Note: the PDK is modified. The flow below ran on IHP SG13G2 with a modified .lib file, in which the cells' delays, pin capacitances and power were randomly rescaled. The results are therefore not those of the original IHP SG13G2. The other PDK files (.lef, .gds, wire RC) are unchanged.

<file path="config.mk">
export PLATFORM = ihp-sg13g2
export DESIGN_NAME = piso_tx
export DESIGN_NICKNAME = d
export VERILOG_FILES = /design/src/rtl/piso_pkg.sv /design/src/rtl/piso_shreg.sv /design/src/rtl/piso_tx.sv
export SDC_FILE = /design/constraint.sdc
export NUM_CORES = 1
export LEC_CHECK = 0
export ABC_AREA = 1
export BUFFER_PORTS_ARGS = -buffer_cell sg13g2_buf_2
export CORE_UTILIZATION = 45
export DETAILED_ROUTE_END_ITERATION = 10
export LIB_FILES = /design/modified/sg13g2_stdcell_typ_1p20V_25C.lib
export PLACE_DENSITY = 0.7
export SYNTH_ARGS = -nofsm -noshare
export SYNTH_HDL_FRONTEND = slang
export SYNTH_SLANG_ARGS = --single-unit
</file>
<file path="constraint.sdc">
create_clock -name clk -period 1.55 [get_ports clk]
set_clock_uncertainty 0.2 [all_clocks]
set_input_delay 0.155 -clock clk [delete_from_list [all_inputs] [get_ports clk]]
set_output_delay 0.155 -clock clk [all_outputs]
set_load 0.03 [all_outputs]
</file>
<file path="src/rtl/piso_pkg.sv">
// piso_pkg: shared state type and counter sizing for the piso transmitter
package piso_pkg;
    typedef enum logic {IDLE, SHIFT} piso_state_t;
    function automatic int cnt_w(input int n);
        return $clog2(n);
    endfunction
endpackage

</file>
<file path="src/rtl/piso_shreg.sv">
// piso_shreg: loadable zero-fill shift register with a direction-selected serial tap
module piso_shreg #(
    parameter int N         = 32,
    parameter bit LSB_FIRST = 1
) (
    input  logic         clk,
    input  logic         rst,
    input  logic         load,
    input  logic         shift,
    input  logic [N-1:0] d,
    output logic         sout
);
    logic [N-1:0] q;
    always_ff @(posedge clk or negedge rst)
        if (!rst) q <= '0;
        else if (load) q <= d;
        else if (shift) q <= LSB_FIRST ? {1'b0, q[N-1:1]} : {q[N-2:0], 1'b0};
    assign sout = LSB_FIRST ? q[0] : q[N-1];
endmodule

</file>
<file path="src/rtl/piso_tx.sv">
// piso_tx: parallel-in/serial-out transmitter with valid/ready intake and back-to-back reload
module piso_tx
    import piso_pkg::*;
#(
    parameter int N         = 32,
    parameter bit LSB_FIRST = 1
) (
    input  logic         clk,
    input  logic         rst,
    input  logic         en,
    input  logic [N-1:0] d,
    input  logic         d_valid,
    output logic         d_ready,
    output logic         sout,
    output logic         sout_valid,
    output logic         busy,
    output logic         done
);
    localparam int CW = cnt_w(N);
    piso_state_t   state, state_d;
    logic [CW-1:0] cnt;
    logic          last, accept, tap;
    assign last    = state == SHIFT && cnt == '0;
    assign d_ready = rst && (state == IDLE || last);
    assign accept  = en && d_valid && d_ready;
    always_comb begin
        state_d = state;
        if (en)
            state_d = state == IDLE ? (d_valid ? SHIFT : IDLE) : (last && !d_valid ? IDLE : SHIFT);
    end
    always_ff @(posedge clk or negedge rst)
        if (!rst) begin
            state <= IDLE;
            cnt   <= '0;
        end else begin
            state <= state_d;
            if (accept) cnt <= CW'(N - 1);
            else if (en && state == SHIFT && !last) cnt <= cnt - 1'b1;
        end
    // a reload on the final bit replaces the shift so the new word starts intact
    piso_shreg #(.N(N), .LSB_FIRST(LSB_FIRST)) u_shreg (
        .clk  (clk),
        .rst  (rst),
        .load (accept),
        .shift(en && state == SHIFT && !accept),
        .d    (d),
        .sout (tap)
    );
    assign busy       = state == SHIFT;
    assign sout_valid = busy;
    assign sout       = busy && tap;
    assign done       = last;
endmodule
</file>
<file path="ihp-sg13g2_excerpts/config.mk">
# From ihp-sg13g2/config.mk (excerpt)
# A value set with ?= is a default, which the design's own settings replace.
export DONT_USE_CELLS += \
sg13g2_lgcp_1 \
sg13g2_sighold \
sg13g2_slgcp_1 \
sg13g2_dfrbp_2
export MIN_ROUTING_LAYER    ?= Metal2
export MAX_ROUTING_LAYER    ?= Metal5
</file>
<file path="ihp-sg13g2_excerpts/tech.lef">
# From ihp-sg13g2/lef/sg13g2_tech.lef (excerpt)
LAYER Metal1
  TYPE ROUTING ;
  DIRECTION HORIZONTAL ;
  PITCH 0.42 ;
  WIDTH 0.16 ;
END Metal1
LAYER Metal2
  TYPE ROUTING ;
  DIRECTION VERTICAL ;
  PITCH 0.48 ;
  WIDTH 0.20 ;
END Metal2
LAYER Metal3
  TYPE ROUTING ;
  DIRECTION HORIZONTAL ;
  PITCH 0.42 ;
  WIDTH 0.20 ;
END Metal3
LAYER Metal4
  TYPE ROUTING ;
  DIRECTION VERTICAL ;
  PITCH 0.48 ;
  WIDTH 0.20 ;
END Metal4
LAYER Metal5
  TYPE ROUTING ;
  DIRECTION HORIZONTAL ;
  PITCH 0.42 ;
  WIDTH 0.20 ;
END Metal5
# From ihp-sg13g2/lef/sg13g2_stdcell.lef (excerpt)
SITE CoreSite
  CLASS CORE ;
  SIZE 0.48 BY 3.78 ;
END CoreSite
</file>
<file path="ihp-sg13g2_excerpts/setRC.tcl">
# From ihp-sg13g2/setRC.tcl (excerpt)
# kohm/um and pF/um, for estimates until the routed wires are extracted.
set_layer_rc -layer Metal2 -resistance 2.53519E-03 -capacitance 1.69121E-04
set_layer_rc -layer Metal3 -resistance 1.54329E-03 -capacitance 1.82832E-04
set_layer_rc -layer Metal4 -resistance 6.31424E-04 -capacitance 1.66454E-04
set_layer_rc -layer Metal5 -resistance 6.84051E-04 -capacitance 8.57431E-05
set_wire_rc -signal -resistance 2.07259E-03 -capacitance 1.73072E-04
set_wire_rc -clock -resistance 2.48603E-03 -capacitance 1.44812E-04
</file>
<file path="ihp-sg13g2_excerpts/modified/cells.lib">
/* Modified .lib (not the original IHP SG13G2 values) */
/* Excerpt of the modified library that the flow read. Cells: for some kinds of gate, the type with
   the most instances after synthesis. It also covers part of the worst setup path after synthesis.
   Some of that path's arcs have their delay table, with only the index points near the path's slews
   and loads. The other tables are samples, cut to their first index points. Other cells, attributes
   and tables are omitted. */
/* /design/modified/sg13g2_stdcell_typ_1p20V_25C.lib (modified) */
library (sg13g2_stdcell_typ_1p20V_25C) {
  delay_model : table_lookup;
  capacitive_load_unit (1,pf);
  leakage_power_unit : "1pW";
  time_unit : "1ns";
  voltage_unit : "1V";
  nom_voltage : 1.2;
  power_lut_template (POWER_7x7ds1) {
    variable_1 : input_transition_time;
    variable_2 : total_output_net_capacitance;
  }
  lu_table_template (TIMING_DELAY_7x7ds1) {
    variable_1 : input_net_transition;
    variable_2 : total_output_net_capacitance;
  }
  power_lut_template (passive_POWER_7x1ds1) {
    variable_1 : input_transition_time;
  }
  cell (sg13g2_buf_1) {
    area : 7.2576;
    cell_leakage_power : 270.277;
    pin (X) {
      direction : "output";
      function : "A";
      max_capacitance : 0.3;
      timing () {
        related_pin : "A";
        timing_sense : positive_unate;
        timing_type : combinational;
        cell_rise (TIMING_DELAY_7x7ds1) {
          index_1 ("0.0186, 0.0966");
          index_2 ("0.0234, 0.039, 0.0648");
          values ( \
            "0.205261, 0.282826, 0.410858", \
            "0.265626, 0.343317, 0.471148" \
          );
        }
      }
    }
    pin (A) {
      direction : "input";
      capacitance : 0.00201442;
      rise_capacitance : 0.00204053;
      fall_capacitance : 0.0019883;
    }
  }
  cell (sg13g2_dfrbpq_1) {
    area : 48.9888;
    cell_leakage_power : 1281.4;
    pin (Q) {
      direction : "output";
      function : "IQ";
      max_capacitance : 0.3;
      timing () {
        related_pin : "CLK";
        timing_sense : non_unate;
        timing_type : rising_edge;
        cell_rise (TIMING_DELAY_7x7ds1) {
          index_1 ("0.0186, 0.0966");
          index_2 ("0.039, 0.0648, 0.108");
          values ( \
            "0.312549, 0.397356, 0.538415", \
            "0.357698, 0.442082, 0.583235" \
          );
        }
      }
    }
    pin (CLK) {
      direction : "input";
      capacitance : 0.00296356;
      rise_capacitance : 0.0031772;
      fall_capacitance : 0.0027143;
      internal_power () {
        rise_power (passive_POWER_7x1ds1) {
          index_1 ("0.0186, 0.0966, 0.174");
          values ( \
            "0.010384, 0.0100209, 0.0100457" \
          );
        }
      }
    }
    pin (D) {
      direction : "input";
      capacitance : 0.00151899;
      rise_capacitance : 0.0015082;
      fall_capacitance : 0.0015298;
    }
    pin (RESET_B) {
      direction : "input";
      capacitance : 0.00544273;
      rise_capacitance : 0.00545335;
      fall_capacitance : 0.00543387;
    }
    ff (IQ,IQN) {
      clear : "RESET_B'";
      clocked_on : "CLK";
      next_state : "D";
    }
  }
  cell (sg13g2_inv_1) {
    area : 5.4432;
    cell_leakage_power : 91.3546;
    pin (Y) {
      direction : "output";
      function : "!(A)";
      max_capacitance : 0.3;
      timing () {
        related_pin : "A";
        timing_sense : negative_unate;
        timing_type : combinational;
        cell_rise (TIMING_DELAY_7x7ds1) {
          index_1 ("0.0186, 0.0966, 0.174");
          index_2 ("0.001, 0.0234, 0.039");
          values ( \
            "0.0211816, 0.0874438, 0.131981", \
            "0.0410284, 0.1312, 0.177512", \
            "0.0509431, 0.165861, 0.217574" \
          );
        }
      }
      internal_power () {
        related_pin : "A";
        rise_power (POWER_7x7ds1) {
          index_1 ("0.0186, 0.0966, 0.174");
          index_2 ("0.001, 0.0234");
          values ( \
            "0.00153355, 0.00197206", \
            "0.0015331, 0.00172796", \
            "0.00171841, 0.0016717" \
          );
        }
      }
    }
    pin (A) {
      direction : "input";
      capacitance : 0.00237998;
      rise_capacitance : 0.00242294;
      fall_capacitance : 0.00233704;
    }
  }
  cell (sg13g2_nand2_1) {
    area : 7.2576;
    cell_leakage_power : 130.805;
    pin (Y) {
      direction : "output";
      function : "!(A*B)";
      max_capacitance : 0.3;
      internal_power () {
        related_pin : "B";
        rise_power (POWER_7x7ds1) {
          index_1 ("0.0186, 0.0966, 0.174");
          index_2 ("0.001, 0.0234");
          values ( \
            "0.00164961, 0.00177438", \
            "0.0015206, 0.00165926", \
            "0.00161898, 0.00160711" \
          );
        }
      }
    }
    pin (A) {
      direction : "input";
      capacitance : 0.00265506;
      rise_capacitance : 0.00269343;
      fall_capacitance : 0.00261668;
    }
    pin (B) {
      direction : "input";
      capacitance : 0.00273987;
      rise_capacitance : 0.00284835;
      fall_capacitance : 0.00263138;
    }
  }
  cell (sg13g2_nand4_1) {
    area : 10.8864;
    pin (Y) {
      direction : "output";
      function : "!(A*B*C*D)";
      max_capacitance : 0.3;
      timing () {
        related_pin : "D";
        timing_sense : negative_unate;
        timing_type : combinational;
        cell_fall (TIMING_DELAY_7x7ds1) {
          index_1 ("0.174, 0.3294");
          index_2 ("0.001, 0.0234, 0.039");
          values ( \
            "0.14421, 0.357317, 0.498048", \
            "0.173839, 0.403577, 0.547846" \
          );
        }
      }
    }
    pin (A) {
      direction : "input";
      capacitance : 0.00264135;
      rise_capacitance : 0.00267027;
      fall_capacitance : 0.00261241;
    }
    pin (B) {
      direction : "input";
      capacitance : 0.00276951;
      rise_capacitance : 0.00285842;
      fall_capacitance : 0.00268059;
    }
    pin (C) {
      direction : "input";
      capacitance : 0.00278674;
      rise_capacitance : 0.00288735;
      fall_capacitance : 0.00268614;
    }
    pin (D) {
      direction : "input";
      capacitance : 0.00275939;
      rise_capacitance : 0.00287157;
      fall_capacitance : 0.00264723;
    }
  }
  cell (sg13g2_nor2b_1) {
    area : 9.072;
    cell_leakage_power : 165.428;
    pin (Y) {
      direction : "output";
      function : "!(A+!B_N)";
      max_capacitance : 0.3;
      timing () {
        related_pin : "A";
        timing_sense : negative_unate;
        timing_type : combinational;
        cell_rise (TIMING_DELAY_7x7ds1) {
          index_1 ("0.0186, 0.0966, 0.174");
          index_2 ("0.001, 0.0234, 0.039");
          values ( \
            "0.0512169, 0.243728, 0.374471", \
            "0.0844684, 0.294872, 0.425782", \
            "0.102394, 0.343363, 0.476338" \
          );
        }
      }
    }
    pin (A) {
      direction : "input";
      capacitance : 0.00248496;
      rise_capacitance : 0.00254777;
      fall_capacitance : 0.00242214;
    }
    pin (B_N) {
      direction : "input";
      capacitance : 0.00192604;
      rise_capacitance : 0.00195171;
      fall_capacitance : 0.00190038;
    }
  }
  cell (sg13g2_o21ai_1) {
    area : 9.072;
    cell_leakage_power : 189.96;
    pin (Y) {
      direction : "output";
      function : "!((A1+A2)*B1)";
      max_capacitance : 0.3;
      timing () {
        related_pin : "A1";
        timing_sense : negative_unate;
        timing_type : combinational;
        cell_rise (TIMING_DELAY_7x7ds1) {
          index_1 ("0.0186, 0.0966, 0.174");
          index_2 ("0.001, 0.0234, 0.039");
          values ( \
            "0.0728572, 0.243753, 0.360773", \
            "0.10393, 0.279075, 0.396402", \
            "0.124134, 0.309304, 0.427061" \
          );
        }
      }
    }
    pin (A1) {
      direction : "input";
      capacitance : 0.00414701;
      rise_capacitance : 0.00426094;
      fall_capacitance : 0.00403307;
    }
    pin (A2) {
      direction : "input";
      capacitance : 0.00410894;
      rise_capacitance : 0.00433887;
      fall_capacitance : 0.003879;
    }
    pin (B1) {
      direction : "input";
      capacitance : 0.00394784;
      rise_capacitance : 0.00405853;
      fall_capacitance : 0.00383716;
    }
  }
}
</file>
(results with the modified .lib)
; Cells and area after synthesis, for the excerpt's cell types
[synth_cells_by_type]
columns = cell, count, area_um2
row1 = nand2_1, 107, 776.6
row2 = inv_1, 41, 223.2
row3 = dfrbpq_1, 38, 1861.6
row4 = buf_1, 7, 50.8
row5 = nand4_1, 3, 32.7
row6 = nor2b_1, 3, 27.2
row7 = o21ai_1, 1, 9.1
row8 = types not in the excerpt (9), 83, 827.4
row9 = all cells, 283, 3808.4

; Slew, load and delay along the worst setup path after synthesis
; OpenSTA, ideal clock, no wires.
[synth_path_start]
path_kind = register to register
launch_clock_arrival_ns = 0.0000
[synth_arcs]
columns = cell, arc, edge_in_out, input_slew_ns, fanout, load_pF, cell_delay_ns, out_arrival_ns
row1 = dfrbpq_1, CLK -> Q, rise -> rise, 0.0000, 7, 0.0477, 0.3304, 0.3304
row2 = nand2_1, A -> Y, rise -> fall, 0.2366, 8, 0.0184, 0.2165, 0.5469
row3 = inv_1, A -> Y, fall -> rise, 0.1711, 4, 0.0090, 0.0912, 0.6381
row4 = buf_1, A -> X, rise -> rise, 0.0734, 10, 0.0271, 0.2662, 0.9043
row5 = nand4_1, D -> Y, rise -> fall, 0.2116, 2, 0.0052, 0.1926, 1.0968
row6 = nand2_1, B -> Y, fall -> rise, 0.1225, 1, 0.0021, 0.0697, 1.1665
row7 = nand2b_1, A_N -> Y, rise -> rise, 0.0486, 1, 0.0015, 0.0757, 1.2422
[synth_path_end]
arrival_time_ns = 1.2422
t_required_ns = 1.2103
path_slack_ns = -0.0319

(results with the modified .lib)
==> results.cfg <==
[worst_setup_path]
cp_max_fo = 8
max_stage_delay_ns = 0.32
worst_setup_path_start_kind = flop
path_cells = nor2_2 -> nand3_1 -> nand2_2 -> nand3_1 -> buf_8 -> buf_8 -> nand3_1 -> nand2_1 -> inv_1
crit_top_cell = nand3_1
crit_slowest_cell = buf_8
path_buf_inv = 3
critPathArrivalTime_ns = 2.02
crit_required_ns = 1.67
end_kind = flop
timing_worst_setup_path_type = flop to flop
critical_path.top_delay_family = simple AND/OR/NAND/NOR gates

[timing]
slew_headroom_pct = 82.22
rsz0062_at_grt = yes
setup_viol = 39
drv_fanout = 0
finalCriticalPeriod_ns = 1.907
fin_ws_ns = -0.3568
max_freq_ghz = 0.5244
tightest_slew_ns = 0.4459
hold_viol = 0
post-route-period-util_pct = 123.0
drv_slew = 0

[route]
avgRoutedWirePerCell_um = 20.16
wl_metal4_um = 265
wl_metal3_um = 3248
routed_via_density = 5.198
wl_um = 8143
drcViolationCount = 0
dr_total_vias = 2100
initialDrtViolationCount = 82
metal2_length_um = 4630
ant_nets = 0
firstDrtPassIters = 4

[synthesis]
syn-num-nets = 319
ys_seq_area_share_pct = 48.88
yosysUniqueCellTypes = 16
synth_top_area_share_pct = 48.88
synth-seq-cells = 38
syn_avg_cell_area_um2 = 13.46
synth_top_area_cell = dfrbpq_1
synth_cells = 283
yosys_warnings = 1
synth_area_leaders = dfrbpq_1 (49%), nand2_1 (20%), nand3_1 (9.5%)
synth_area_um2 = 3808

[outcome]
violations = setup timing
status = finished with violations

[pwr]
combPwrFrac_pct = 28.8
ir_drop_uv = 6467
power_density_nw_per_um2 = 584.0
cellLeakagePower_nw = 440.9
switching_power_mw = 0.8817
pwr-share-seq_pct = 58.8
p_int_mw = 2.353
clkPwrFrac_pct = 12.4
power.total_mw = 3.235
power_switching_share_pct = 27.26

[finish]
final_cell_mix = nand2_1 (100), buf_2 (45), nand3_1 (40)
fin_nets = 440
antenna_cells = 0
final_util_pct = 69.50
nFillCells = 350
layout_commonest_cell = nand2_1
area_growth_pct = 45.45
final_area_um2 = 5539
final_layout_size_suffix_gt1_share_pct = 23.76

[floorplan]
tap_cells = 0
die_w_um = 127.0
dieArea_um2 = 16130
rows = 23
coreArea_um2 = 7971
initial_core_util_pct = 47.78
die_y_um = 127.0
io_pins = 41

[place]
place_area_um2 = 4402
io_buffer_count = 40
gp_congestion = 0.4873
pre_cts_ws_ns = -0.1371
hpwl_um = 5265

[global_route]
antenna_found_initial = 0
grt_util_all_layers_pct = 7.082
grt_first_pass_wirelength_um = 12550
grt_pass1_vias = 2122
grt_max_degree = 9
overflow = 0

[clock_network]
htreeDepth = 3
clock_sinks = 38
cts_buffers = 9
root_buffer = buf_4
clk_latency_ns = 0.45
clk_pin_slew_ns = 0.09
clk_path_buf_depth = 2
cts_tree = done

[min_path]
hp-class = input pin to flop

[job]
maxCapViolCount = 0
-- state kept, by name, indices dropped and copies added, names as in the netlist --
register and count:
u_shreg.q 32, cnt 5, busy 1
-- logic make-up after synthesis --
kind of cell    count (synthesis)  synth area share (%)
buf+inv                        57                 11.34
simple gates                  187                 39.54
compound gates                  1                0.2382
flops                          38                 48.88
-- final timing paths --
kind	from	slack (ns)	to	depth (start not counted)
worst max-delay path	cnt[1]	-0.36	u_shreg.q[5]	9
worst min-delay path	d_valid	0.06	u_shreg.q[0]	8
worst max register to register	cnt[1]	-0.36	u_shreg.q[5]	9
worst min register to register	u_shreg.q[31]	0.17	u_shreg.q[31]	2
max in group asynchronous	rst	0.51	u_shreg.q[6]	3
min in group asynchronous	rst	0.24	u_shreg.q[14]	3
-- worst reg2reg max path, stage delays in order (launching register included) --
cell,delay [ns]
dfrbpq_2,0.25
nor2_2,0.11
nand3_1,0.16
nand2_2,0.09
nand3_1,0.27
buf_8,0.32
buf_8,0.19
nand3_1,0.05
nand2_1,0.09
inv_1,0.06
-- synthesized netlist by cell type, drive strengths merged --
cell and number:
buf 15, dfrbpq 38, inv 42, nand2 108, nand2b 30, nand3 40
nand4 3, nor2 2, nor2b 3, nor3 1, o21ai 1
-- layer usage --
metal | GRT usage, % | vias to the layer above | part of all wire [%]
Metal5 | 0 | - | 0
Metal1 | - | 1128 | -
Metal3 | 10.49 | 49 | 40
Metal4 | 0.1767 | 0 | 3.3
Metal2 | 18.67 | 923 | 57
-- stage by stage --
stage                     hold slack (ns)  setup TNS, ns  std cells
after detailed placement           0.1428         -3.167        353
after global routing              0.05011         -14.64        404
after CTS                         0.03439         -3.908        399
final                             0.05550         -10.56        404
after floorplan                   0.06947       -0.02920        283
after global placement             0.1420         -1.073        353
-- final cells by class --
cell class	count	area, um2	area share, %
inverters	42	243.1	4.389
multi-input cells	188	1551	28.01
repair buffers	125	1716	30.99
flip-flops and latches	38	1869	33.74
clock buffers	11	159.7	2.882
-- timing repair --
item,in CTS,in global routing
hold endpoints to repair,34,0
pin swaps,4,4
gates resized for setup,35,20
hold buffers,34,0
setup buffers,2,6
setup endpoints to repair,40,42
cloned,0,0
-- power groups by stage --
stage	clock [mW]	sequential [mW]	combinational, mW
floorplan	0	1.89	0.506
global placement	0	1.90	0.702
detailed placement	0	1.91	0.725
CTS	0.406	1.89	0.836
global route	0.451	1.93	1.04
finish	0.401	1.90	0.930
No activity file was read; power rests on OpenSTA's default activity.
